## src/rtl/cam_capture_writer.sv

```systemverilog
// OV7670 RGB565 byte-stream capture: packs byte pairs into RGB332 pixels and drives the
// write port of the frame buffer, one write per pixel, addressed y*SCREEN_WIDTH + x.
module cam_capture_writer #(
  parameter int unsigned SCREEN_WIDTH  = 176,
  parameter int unsigned SCREEN_HEIGHT = 144,
  parameter int unsigned ADDR_W        = 15
) (
  input  logic              CLK,
  input  logic              RESET_N,
  input  logic              CAP_EN,
  input  logic              CAM_VSYNC,
  input  logic              CAM_HREF,
  input  logic [7:0]        CAM_DATA,
  output logic [ADDR_W-1:0] W_ADDR,
  output logic [7:0]        W_DATA,
  output logic              W_EN,
  output logic              CAP_ACTIVE,
  output logic              FRAME_DONE,
  output logic              FRAME_ERR
);

  localparam int unsigned XW = $clog2(SCREEN_WIDTH + 1);
  localparam int unsigned YW = $clog2(SCREEN_HEIGHT + 1);
  localparam logic [XW-1:0]     XMax    = XW'(SCREEN_WIDTH);
  localparam logic [YW-1:0]     YMax    = YW'(SCREEN_HEIGHT);
  localparam logic [ADDR_W-1:0] RowStep = ADDR_W'(SCREEN_WIDTH);

  typedef enum logic [1:0] {StWaitVsHi, StWaitVsLo, StCapture} state_e;

  state_e            state_q, state_d;
  logic [XW-1:0]     x_q, x_d;
  logic [YW-1:0]     y_q, y_d;
  logic [ADDR_W-1:0] row_base_q, row_base_d;
  logic              phase_q, phase_d;
  logic [5:0]        hi_bits_q, hi_bits_d;
  logic              err_q, err_d;
  logic              href_q;
  logic [ADDR_W-1:0] w_addr_d;
  logic [7:0]        w_data_d;
  logic              w_en_d, frame_done_d, frame_err_d;
  logic              line_end, err_inc;
  logic [YW-1:0]     y_inc;

  always_ff @(posedge CLK or negedge RESET_N) begin
    if (!RESET_N) begin
      state_q <= StWaitVsHi;
    end else begin
      state_q <= state_d;
    end
  end

  always_comb begin
    state_d = state_q;
    unique case (state_q)
      StWaitVsHi: if (CAM_VSYNC) state_d = StWaitVsLo;
      StWaitVsLo: if (!CAM_VSYNC) state_d = CAP_EN ? StCapture : StWaitVsHi;
      StCapture:  if (CAM_VSYNC) state_d = StWaitVsLo;
      default:    state_d = StWaitVsHi;
    endcase
  end

  // Line-end bookkeeping is shared by the normal HREF fall and a fall coinciding with VSYNC.
  assign line_end = href_q & ~CAM_HREF;
  assign err_inc  = err_q | (line_end & (x_q < XMax));
  assign y_inc    = (line_end && (y_q < YMax)) ? y_q + YW'(1) : y_q;

  always_comb begin
    x_d          = x_q;
    y_d          = y_q;
    row_base_d   = row_base_q;
    phase_d      = phase_q;
    hi_bits_d    = hi_bits_q;
    err_d        = err_q;
    w_addr_d     = W_ADDR;
    w_data_d     = W_DATA;
    w_en_d       = 1'b0;
    frame_done_d = 1'b0;
    frame_err_d  = 1'b0;
    unique case (state_q)
      StWaitVsLo: begin
        if (!CAM_VSYNC && CAP_EN) begin
          x_d        = '0;
          y_d        = '0;
          row_base_d = '0;
          phase_d    = 1'b0;
          err_d      = 1'b0;
        end
      end
      StCapture: begin
        if (CAM_VSYNC) begin
          frame_done_d = 1'b1;
          frame_err_d  = err_inc | (y_inc != YMax);
        end else if (CAM_HREF) begin
          if (!phase_q) begin
            hi_bits_d = {CAM_DATA[7:5], CAM_DATA[2:0]};
            phase_d   = 1'b1;
          end else begin
            phase_d = 1'b0;
            if ((x_q < XMax) && (y_q < YMax)) begin
              w_en_d   = 1'b1;
              w_data_d = {hi_bits_q, CAM_DATA[4:3]};
              w_addr_d = row_base_q + ADDR_W'(x_q);
              x_d      = x_q + XW'(1);
            end
          end
        end else if (line_end) begin
          err_d   = err_inc;
          phase_d = 1'b0;
          x_d     = '0;
          if (y_q < YMax) begin
            y_d        = y_inc;
            row_base_d = row_base_q + RowStep;
          end
        end
      end
      default: ;
    endcase
  end

  always_ff @(posedge CLK or negedge RESET_N) begin
    if (!RESET_N) begin
      x_q        <= '0;
      y_q        <= '0;
      row_base_q <= '0;
      phase_q    <= 1'b0;
      hi_bits_q  <= '0;
      err_q      <= 1'b0;
      href_q     <= 1'b0;
      W_ADDR     <= '0;
      W_DATA     <= '0;
      W_EN       <= 1'b0;
      CAP_ACTIVE <= 1'b0;
      FRAME_DONE <= 1'b0;
      FRAME_ERR  <= 1'b0;
    end else begin
      x_q        <= x_d;
      y_q        <= y_d;
      row_base_q <= row_base_d;
      phase_q    <= phase_d;
      hi_bits_q  <= hi_bits_d;
      err_q      <= err_d;
      href_q     <= CAM_HREF;
      W_ADDR     <= w_addr_d;
      W_DATA     <= w_data_d;
      W_EN       <= w_en_d;
      CAP_ACTIVE <= (state_d == StCapture);
      FRAME_DONE <= frame_done_d;
      FRAME_ERR  <= frame_err_d;
    end
  end

endmodule
```

## config.mk

```make
export PLATFORM = ihp-sg13g2
export DESIGN_NAME = cam_capture_writer
export DESIGN_NICKNAME = d
export VERILOG_FILES = /design/src/rtl/cam_capture_writer.sv
export SDC_FILE = /design/constraint.sdc
export NUM_CORES = 1
export LEC_CHECK = 0
export BUFFER_PORTS_ARGS = -buffer_cell sg13g2_buf_2
export CAP_MARGIN = 15
export CORE_MARGIN = 20
export CORE_UTILIZATION = 58
export CTS_BUF_LIST = sg13g2_buf_8 sg13g2_buf_16
export DETAILED_ROUTE_END_ITERATION = 12
export MAX_ROUTING_LAYER = Metal4
export PLACE_DENSITY = 0.82
export SYNTH_ARGS = -nofsm -noshare
export SYNTH_HDL_FRONTEND = slang
export SYNTH_SLANG_ARGS = --single-unit
```

## constraint.sdc

```tcl
create_clock -name CLK -period 1.8 [get_ports CLK]
set_input_delay 0.18 -clock CLK [delete_from_list [all_inputs] [get_ports CLK]]
set_output_delay 0.18 -clock CLK [all_outputs]
set_load 0.01 [all_outputs]
```

## ihp-sg13g2_excerpts/config.mk

```make
# Some lines of ihp-sg13g2/config.mk
# The design's config.mk overrides what is set with ?=.
export DONT_USE_CELLS += \
sg13g2_lgcp_1 \
sg13g2_sighold \
sg13g2_slgcp_1 \
sg13g2_dfrbp_2
export IO_PLACER_V ?= Metal2
export IO_PLACER_H ?= Metal3
export MIN_ROUTING_LAYER    ?= Metal2
export MAX_ROUTING_LAYER    ?= Metal5
```

## ihp-sg13g2_excerpts/tech.lef

```lef
# Some lines of ihp-sg13g2/lef/sg13g2_tech.lef
LAYER Metal2
  TYPE ROUTING ;
  DIRECTION VERTICAL ;
  PITCH 0.48 ;
  WIDTH 0.20 ;
END Metal2
LAYER Metal3
  TYPE ROUTING ;
  DIRECTION HORIZONTAL ;
  PITCH 0.42 ;
  WIDTH 0.20 ;
END Metal3
LAYER Metal4
  TYPE ROUTING ;
  DIRECTION VERTICAL ;
  PITCH 0.48 ;
  WIDTH 0.20 ;
END Metal4
LAYER Metal5
  TYPE ROUTING ;
  DIRECTION HORIZONTAL ;
  PITCH 0.42 ;
  WIDTH 0.20 ;
END Metal5
# Some lines of ihp-sg13g2/lef/sg13g2_stdcell.lef
SITE CoreSite
  CLASS CORE ;
  SIZE 0.48 BY 3.78 ;
END CoreSite
```

## ihp-sg13g2_excerpts/setRC.tcl

```tcl
# Some lines of ihp-sg13g2/setRC.tcl
# Resistance in kohm and capacitance in pF, per um of wire. Final timing uses extracted values instead.
set_layer_rc -layer Metal2 -resistance 2.53519E-03 -capacitance 1.69121E-04
set_layer_rc -layer Metal3 -resistance 1.54329E-03 -capacitance 1.82832E-04
set_layer_rc -layer Metal4 -resistance 6.31424E-04 -capacitance 1.66454E-04
set_layer_rc -layer Metal5 -resistance 6.84051E-04 -capacitance 8.57431E-05
set_wire_rc -signal -resistance 2.07259E-03 -capacitance 1.73072E-04
set_wire_rc -clock -resistance 2.48603E-03 -capacitance 1.44812E-04
```

## ihp-sg13g2_excerpts/cells.lib

```liberty
/* Excerpt of the cell library that the flow read, with its values unchanged. It holds, for a
   selection of cell families, the type with the most total area after synthesis. It also covers
   part of the worst setup path after synthesis. Some of that path's arcs have their delay table,
   with only the index points near the path's slews and loads. Where several tables fit an arc's
   edges, the slowest sets its delay; tables that set no delay on this path are left out. The other
   tables are samples, cut to their first index points. Everything else is left out. */
/* ihp-sg13g2/lib/sg13g2_stdcell_typ_1p20V_25C.lib */
library (sg13g2_stdcell_typ_1p20V_25C) {
  delay_model : table_lookup;
  capacitive_load_unit (1,pf);
  leakage_power_unit : "1pW";
  time_unit : "1ns";
  voltage_unit : "1V";
  nom_temperature : 25;
  nom_voltage : 1.2;
  operating_conditions (sg13g2_stdcell_typ_1p20V_25C) {
    process : 1;
    temperature : 25;
    voltage : 1.2;
  }
  power_lut_template (POWER_7x7ds1) {
    variable_1 : input_transition_time;
    variable_2 : total_output_net_capacitance;
  }
  lu_table_template (TIMING_DELAY_7x7ds1) {
    variable_1 : input_net_transition;
    variable_2 : total_output_net_capacitance;
  }
  power_lut_template (passive_POWER_7x1ds1) {
    variable_1 : input_transition_time;
  }
  cell (sg13g2_a21o_1) {
    area : 12.7008;
    cell_leakage_power : 158.296;
    pin (X) {
      direction : "output";
      function : "((A1*A2)+B1)";
    }
    pin (A1) {
      direction : "input";
      capacitance : 0.00271758;
    }
    pin (A2) {
      direction : "input";
      capacitance : 0.00280734;
    }
    pin (B1) {
      direction : "input";
      capacitance : 0.00263163;
    }
  }
  cell (sg13g2_a221oi_1) {
    area : 14.5152;
    pin (Y) {
      direction : "output";
      function : "!((A1*A2)+(B1*B2)+C1)";
      timing () {
        related_pin : "B1";
        timing_sense : negative_unate;
        timing_type : combinational;
        when : "(A1 * !A2 * B2 * !C1)";
        cell_rise (TIMING_DELAY_7x7ds1) {
          index_1 ("0.0186, 0.0966");
          index_2 ("0.001, 0.0234");
          values ( \
            "0.0954356, 0.296232", \
            "0.122105, 0.32595" \
          );
        }
      }
    }
    pin (A1) {
      direction : "input";
      capacitance : 0.00296655;
    }
    pin (A2) {
      direction : "input";
      capacitance : 0.00300247;
    }
    pin (B1) {
      direction : "input";
      capacitance : 0.00292453;
    }
    pin (B2) {
      direction : "input";
      capacitance : 0.00302059;
    }
    pin (C1) {
      direction : "input";
      capacitance : 0.0028559;
    }
  }
  cell (sg13g2_buf_4) {
    area : 14.5152;
    pin (X) {
      direction : "output";
      function : "A";
      timing () {
        related_pin : "A";
        timing_sense : positive_unate;
        timing_type : combinational;
        cell_fall (TIMING_DELAY_7x7ds1) {
          index_1 ("0.0186, 0.0966");
          index_2 ("0.001, 0.0936, 0.156");
          values ( \
            "0.0624446, 0.126646, 0.162059", \
            "0.0998451, 0.165055, 0.200625" \
          );
        }
      }
    }
    pin (A) {
      direction : "input";
      capacitance : 0.00370215;
    }
  }
  cell (sg13g2_dfrbpq_1) {
    area : 48.9888;
    cell_leakage_power : 510.516;
    pin (Q) {
      direction : "output";
      function : "IQ";
      timing () {
        related_pin : "CLK";
        timing_sense : non_unate;
        timing_type : rising_edge;
        cell_fall (TIMING_DELAY_7x7ds1) {
          index_1 ("0.0186, 0.0966, 0.174");
          index_2 ("0.001, 0.0234, 0.039");
          values ( \
            "0.154285, 0.209118, 0.243731", \
            "0.191894, 0.246853, 0.281603", \
            "0.217177, 0.272107, 0.306819" \
          );
        }
      }
    }
    pin (CLK) {
      direction : "input";
      capacitance : 0.00276968;
      internal_power () {
        rise_power (passive_POWER_7x1ds1) {
          index_1 ("0.0186, 0.0966, 0.174");
          values ( \
            "0.0110468, 0.0106605, 0.0106869" \
          );
        }
      }
    }
    pin (D) {
      direction : "input";
      capacitance : 0.00141962;
    }
    pin (RESET_B) {
      direction : "input";
      capacitance : 0.00508666;
    }
    ff (IQ,IQN) {
      clear : "RESET_B'";
      clocked_on : "CLK";
      next_state : "D";
    }
  }
  cell (sg13g2_mux2_1) {
    area : 18.144;
    cell_leakage_power : 246.339;
    pin (X) {
      direction : "output";
      function : "(!S*A0)+(S*A1)";
      internal_power () {
        related_pin : "S";
        rise_power (POWER_7x7ds1) {
          index_1 ("0.0186, 0.0966, 0.174");
          index_2 ("0.001, 0.0234, 0.039");
          values ( \
            "0.00907677, 0.00945737, 0.00948487", \
            "0.00898543, 0.00934673, 0.00940513", \
            "0.00895423, 0.00924473, 0.00930633" \
          );
        }
      }
    }
    pin (A0) {
      direction : "input";
      capacitance : 0.00278055;
    }
    pin (A1) {
      direction : "input";
      capacitance : 0.00288461;
    }
    pin (S) {
      direction : "input";
      capacitance : 0.00505031;
    }
  }
  cell (sg13g2_nand2_1) {
    area : 7.2576;
    cell_leakage_power : 81.2456;
    pin (Y) {
      direction : "output";
      function : "!(A*B)";
    }
    pin (A) {
      direction : "input";
      capacitance : 0.00288593;
    }
    pin (B) {
      direction : "input";
      capacitance : 0.00297812;
    }
  }
  cell (sg13g2_nand4_1) {
    area : 10.8864;
    pin (Y) {
      direction : "output";
      function : "!(A*B*C*D)";
      timing () {
        related_pin : "C";
        timing_sense : negative_unate;
        timing_type : combinational;
        cell_rise (TIMING_DELAY_7x7ds1) {
          index_1 ("0.0186, 0.0966");
          index_2 ("0.001, 0.0234, 0.039");
          values ( \
            "0.0334166, 0.0978735, 0.141451", \
            "0.06469, 0.141592, 0.186053" \
          );
        }
      }
    }
    pin (A) {
      direction : "input";
      capacitance : 0.00287103;
    }
    pin (B) {
      direction : "input";
      capacitance : 0.00301034;
    }
    pin (C) {
      direction : "input";
      capacitance : 0.00302907;
    }
    pin (D) {
      direction : "input";
      capacitance : 0.00299934;
    }
  }
  cell (sg13g2_o21ai_1) {
    area : 9.072;
    cell_leakage_power : 126.64;
    pin (Y) {
      direction : "output";
      function : "!((A1+A2)*B1)";
    }
    pin (A1) {
      direction : "input";
      capacitance : 0.00337155;
    }
    pin (A2) {
      direction : "input";
      capacitance : 0.0033406;
    }
    pin (B1) {
      direction : "input";
      capacitance : 0.00320963;
    }
  }
  cell (sg13g2_or3_1) {
    area : 12.7008;
    pin (X) {
      direction : "output";
      function : "(A+B+C)";
      timing () {
        related_pin : "A";
        timing_sense : positive_unate;
        timing_type : combinational;
        cell_fall (TIMING_DELAY_7x7ds1) {
          index_1 ("0.0186, 0.0966");
          index_2 ("0.001, 0.0234");
          values ( \
            "0.132965, 0.207909", \
            "0.159973, 0.235072" \
          );
        }
      }
    }
    pin (A) {
      direction : "input";
      capacitance : 0.00259423;
    }
    pin (B) {
      direction : "input";
      capacitance : 0.00252763;
    }
    pin (C) {
      direction : "input";
      capacitance : 0.00240308;
    }
  }
  cell (sg13g2_or4_1) {
    area : 14.5152;
    pin (X) {
      direction : "output";
      function : "(A+B+C+D)";
      timing () {
        related_pin : "B";
        timing_sense : positive_unate;
        timing_type : combinational;
        cell_fall (TIMING_DELAY_7x7ds1) {
          index_1 ("0.0186, 0.0966");
          index_2 ("0.001, 0.0234");
          values ( \
            "0.181325, 0.268258", \
            "0.207851, 0.294941" \
          );
        }
      }
    }
    pin (A) {
      direction : "input";
      capacitance : 0.00258785;
    }
    pin (B) {
      direction : "input";
      capacitance : 0.00249715;
    }
    pin (C) {
      direction : "input";
      capacitance : 0.00246439;
    }
    pin (D) {
      direction : "input";
      capacitance : 0.00238229;
    }
  }
}
```

# Word level (Yosys, flattened, before mapping)
# Cells that the tools add are included.
# Widths: inputs -> output; s select.
# op_classes
n_eq_ne	12
n_reduce_logical	13
magnitude_cmp	2
n_addsub	4
n_mux	42
bitwise	7
# op_table
cell	n
$mux 8	11
$mux 15	5
$pmux 8 s2	2
$pmux 15 s2	1
$mux 1	17
$add 8x1->8 const B	2
$lt 8x8->1 const B	2
$add 15x8->15	1
$add 15x8->15 const B	1
$reduce_and 6->1	2
$ne 2x2->1 const B	5
$reduce_and 5->1	2
$ne 3x3->1 const B	3
$ne 8x8->1 const B	1
$reduce_and 4->1	2
$mux 2	3
$eq 2x2->1 const B	2
$pmux 1 s2	2
$pmux 2 s2	1
$logic_and 1x1->1	3
$not 1->1	3
$and 1x1->1	2
$eq 2x1->1 const B	1
$logic_not 2->1	1
4 further kinds	5
# word_totals
register_bits	69

# Depth between registers and ports, before layout
# logic_depth
word_depth	9
depth_mapped	7
mapped_depth_nobuf	6

# Worst setup path before layout
# No wires, ideal clock.
# synth_path
path_type	reg2reg
from	register y_q[6]
to	register W_ADDR[13]
period_less_slack_ns	1.164
setup_slack_ns	0.636
t_arrival_ns	1.042
t_required_ns	1.678
setup_time_ns	0.122
path_stages_with_launch	7
cell_sequence	dfrbpq_1 or3_1 a221oi_1 nand2_2 buf_4 or4_1 nand4_1
# synth_via
elab_chain_len	3
# synth_rtl
item	line	rtl
from (decl)	32	logic [YW-1:0] y_q, y_d;
from (signal assigned)	137	y_q <= y_d;
$lt 8x8->1	99	if ((x_q < XMax) && (y_q < YMax)) begin
$logic_and 1x1->1	99	
$reduce_and 5->1 (no source line)	--	
to (signal assigned)	143	W_ADDR <= w_addr_d;
to (decl)	14	output logic [ADDR_W-1:0] W_ADDR,
# Every way passes these cells.
# A chain may end at the register's enable or synchronous reset.

# Worst setup path after layout
# layout_path
from	register y_q[6]
to	register W_DATA[6]
# layout_via
elab_chain_len	3
# layout_rtl
item	line	rtl
$lt 8x8->1	99	
$logic_and 1x1->1	99	
$reduce_and 5->1 (no source line)	--	
to (signal assigned)	144	W_DATA <= w_data_d;
to (decl)	15	output logic [7:0] W_DATA,
# Every way passes these cells.

# Use of the excerpt's cells after synthesis
# synth_cell_usage
cell	n	total_area_um2
dfrbpq_1	64	3135.3
mux2_1	23	417.3
nand2_1	37	268.5
o21ai_1	19	172.4
a21o_1	13	165.1
nand4_1	10	108.9
or4_1	5	72.6
a221oi_1	3	43.5
buf_4	3	43.5
or3_1	2	25.4
other types (22)	149	1409.7
total	328	5862.3

# Worst setup path after synthesis, arc by arc
# No wires, ideal clock.
# synth_path_start
path_type	reg2reg
launch_clk_at_ns	0.0000
# synth_arcs
cell	arc	edge_in_out	input_transition_ns	load_pF	cell_delay_ns
dfrbpq_1	CLK->Q	rise->fall	0.0000	0.0138	0.1766
or3_1	A->X	fall->fall	0.0511	0.0117	0.1800
a221oi_1	B1->Y	fall->rise	0.0603	0.0139	0.2264
nand2_2	B->Y	rise->fall	0.2411	0.0117	0.1121
buf_4	A->X	fall->fall	0.0719	0.0285	0.1073
or4_1	B->X	fall->fall	0.0379	0.0029	0.1954
nand4_1	C->Y	fall->rise	0.0432	0.0014	0.0445
# synth_path_end
t_arrival_ns	1.0422
t_required_ns	1.6784
setup_slack_ns	0.6362

==> run_results.csv <==
group,metric,value,unit
timing,rsz0062_at_grt,"no",
cells_and_area,fin_util,74.2,%
cts,cts_buffer_depth,2,
cells_and_area,final_nets,416,
run,maxCapViolations,0,
synthesis,yosysTopAreaCell,"dfrbpq_1",
global_route,grt_usage,10.3,%
die,n_tap_cell,0,
cts,cts_resized,0,
drt,metal3_length,4480,µm
setup_path,cpMaxStageDelayCell,"a221oi_1",
power,p_seq_share,51.1,%
timing,drv_fanout,1,
timing,max_slew.worst_pin.slew,0.376,ns
global_route,busiest_layer,"Metal2",
synthesis,ys_seq_elements,64,
hold_path,holdCritStartpoint,"CAM_HREF",
synthesis,synth_seq_area_share,53.5,%
synthesis,yosysMostFrequentCell,"dfrbpq_1",
synthesis,syn_inst,328,
setup_path,cp-end-kind,"register",
die,die_x,141,µm
global_route,grt_first_pass_wirelength,16300,µm
timing,timing.final.crit_share,90.9,%
power,clockPowerShare,43.3,%
power,powerDensity,595,nW/µm²
timing,finalSetupViolCount,0,
place,port_buffers,39,
cts,root_buffer,"buf_8",
power,peakVddDrop,0.00489,V
synthesis,synth_area,5860,µm²
synthesis,syn-num-nets,341,
timing,fin_crit,1.64,ns
cts,clock_latency,0.29,ns
setup_path,r2r_cells,6,
cts,cts_tree,"done",
die,start_util,61.8,%
synthesis,post-synth-top-area-fraction,53.5,%
cells_and_area,area_delta_synth_final,20.0,%
setup_path,cp-start-kind,"register",
setup_path,crit_type,"reg -> reg",
power,p_comb_share,5.7,%
setup_path,path_buf_inv,2,
global_route,grtUsagemetal4,0,%
cts,cts_made_buffers,17,
drt,routed-wl-metal4,108,µm
place,gp_congestion,0.615,
status,failed_checks,"max-fanout violations",
global_route,antenna_found_initial,0,
drt,vias,2584,
synthesis,yosys_warnings,1,
synthesis,synthFlopType,"dfrbpq_1",
timing,slew_viol_final,0,
synthesis,synthTopCellsByArea,"dfrbpq_1, mux2_1, nand2_1, nand3_1, o21ai_1",
drt,drt-metal2-wl,5730,µm
drt,drtIter0Drc,177,
synthesis,synth_area_per_cell,17.9,µm²
global_route,use_metal3,11.5,%
drt,routedWlPerCell,25.7,µm
setup_path,crit_path_end,"W_DATA[6]",
place,detailed_place_hpwl,7860,µm
cells_and_area,antenna_cells,0,
cts,postCtsHoldBufs,0,
setup_path,path_cells,"or3_1, a221oi_1, nand2_2, inv_2, buf_1, mux2_1",
setup_path,reg2reg_to,"W_DATA[6]",
timing,fin_tns_setup,0,ns
timing,max_slew_margin,85.0,%
cts,htree_levels,4,
hold_path,hp-class,"in -> reg",
drt,drc,0,
drt,drtAntennaViolNets,0,
drt,vias_per_cell,6.44,
die,dieArea,19800,µm²
power,p_sw_share,16.1,%
cts,clkTransAtPathRegs,0.03,ns
die,ios,40,
global_route,first_global_vias,2645,
global_route,use_metal2,19.1,%
timing,hold_viol_final,0,
global_route,grt_max_degree,17,
timing,skew,0.00805,ns
place,post_dp_cell_area,6280,µm²
setup_path,r2r-start,"y_q[6]",
setup_path,ff2ff_setup_slack,0.16,ns
global_route,grt_overflow_total,0,
power,p_sw,675,µW
cts,cts.sinks,64,
setup_path,startpoint,"y_q[6]",
setup_path,max_stage_delay,0.33,ns
power,internal_power,3.51,mW
setup_path,path_delay_family,"simple AND/OR/NAND/NOR gates",
setup_path,crit_fanout,8,
synthesis,synth_commonest_cells,"dfrbpq_1, nand2_1, nand3_1, mux2_1, nor2_1",
timing,max_freq,611,MHz
drt,first_pass_iters,4,
cells_and_area,fin_area,7030,µm²
setup_path,cp.depth,6,
cells_and_area,drive_gt1_share,15.5,%
status,outcome,"finished, violations left",
setup_path,worstPathRequired,1.97,ns
power,p_leak,206,nW
drt,route.final.wire_length,10300,µm
cts,cts_setup_buffers,0,
die,rows,25,
die,die_y,141,µm
die,coreArea,9480,µm²
setup_path,worst-endpoint-arrival,1.81,ns
synthesis,yosysUniqueCellTypes,32,
## flip-flops by register name, indices dropped and copies added, names as in the netlist
| signal | count |
|---|---|
| state_q | 1 |
| hi_bits_q | 6 |
| FRAME_DONE | 1 |
| W_EN | 1 |
| x_q | 8 |
| y_q | 8 |
| W_ADDR | 15 |
| href_q | 1 |
| row_base_q | 11 |
| phase_q | 1 |
| W_DATA | 8 |
| err_q | 1 |
| CAP_ACTIVE | 1 |
| FRAME_ERR | 1 |
## worst reg2reg max path: stages, from the launching register on
cell and delay, ns:
dfrbpq_1 0.21, or3_1 0.20, a221oi_1 0.33, nand2_2 0.23, inv_2 0.13, buf_1 0.22
mux2_1 0.21
## stage by stage
stage | cells | setup slack (ns) | hold slack (ns) | power (mW)
floorplan | 328 | 0.636 | 0.212 | 2.29
CTS | 401 | 0.173 | 0.00964 | 4.21
global placement | 384 | 0.353 | 0.273 | 2.38
finish | 401 | 0.164 | 0.0169 | 4.19
global route | 401 | 0.0593 | 0.0118 | 4.31
detailed placement | 384 | 0.230 | 0.277 | 2.39
## layout make-up
cell class              count  area, µm²
clock buffers              17        749
flip-flops and latches     64       3140
repair buffers             66        553
fillers                   401       2450
multi-input cells         238       2510
inverters                  16       88.9
## routing by layer
layer   vias to the layer above  share of wire (%)
Metal4                        0                1.0
Metal1                     1358                  -
Metal3                       29                 43
Metal5                        -                  0
Metal2                     1197                 56
## power by group through the flow
stage	combinational [mW]	sequential (mW)	clock (mW)
3_5_place_dp	0.235	2.15	0
2_1_floorplan	0.147	2.14	0
5_1_grt	0.263	2.15	1.89
6_report	0.237	2.14	1.81
3_3_place_gp	0.228	2.15	0
4_1_cts	0.238	2.14	1.83
## cell families after synthesis
group / share of synthesized area (%)
xor gates and xnor gates: 2.97
buffers and inverters: 3.78
muxes: 7.12
AOI/OAI and AO/OA: 9.69
DFF: 53.5
and+or+nand+nor: 23.0
## worst min-delay path by stage
stage / end / slack [ns] / depth (start not counted)
CTS: href_q / 0.01 / 1
detailed placement: W_ADDR[9] / 0.28 / 2
global placement: W_ADDR[7] / 0.27 / 2
finish: href_q / 0.02 / 1
global route: href_q / 0.01 / 1
floorplan: href_q / 0.21 / 0
## layout by cell type (no fill, tap or decap), drive strengths merged
cell type / n
a21o: 13
a21oi: 17
a221oi: 3
a22oi: 2
and2: 6
and3: 2
and4: 2
buf: 83
dfrbpq: 64
inv: 16
mux2: 23
nand2: 38
nand2b: 6
nand3: 28
nand3b: 4
nand4: 10
nor2: 20
nor2b: 4
nor3: 12
nor4: 6
o21ai: 19
or2: 4
or3: 2
or4: 5
xnor2: 9
xor2: 3
(Power assumes the default switching activity.)
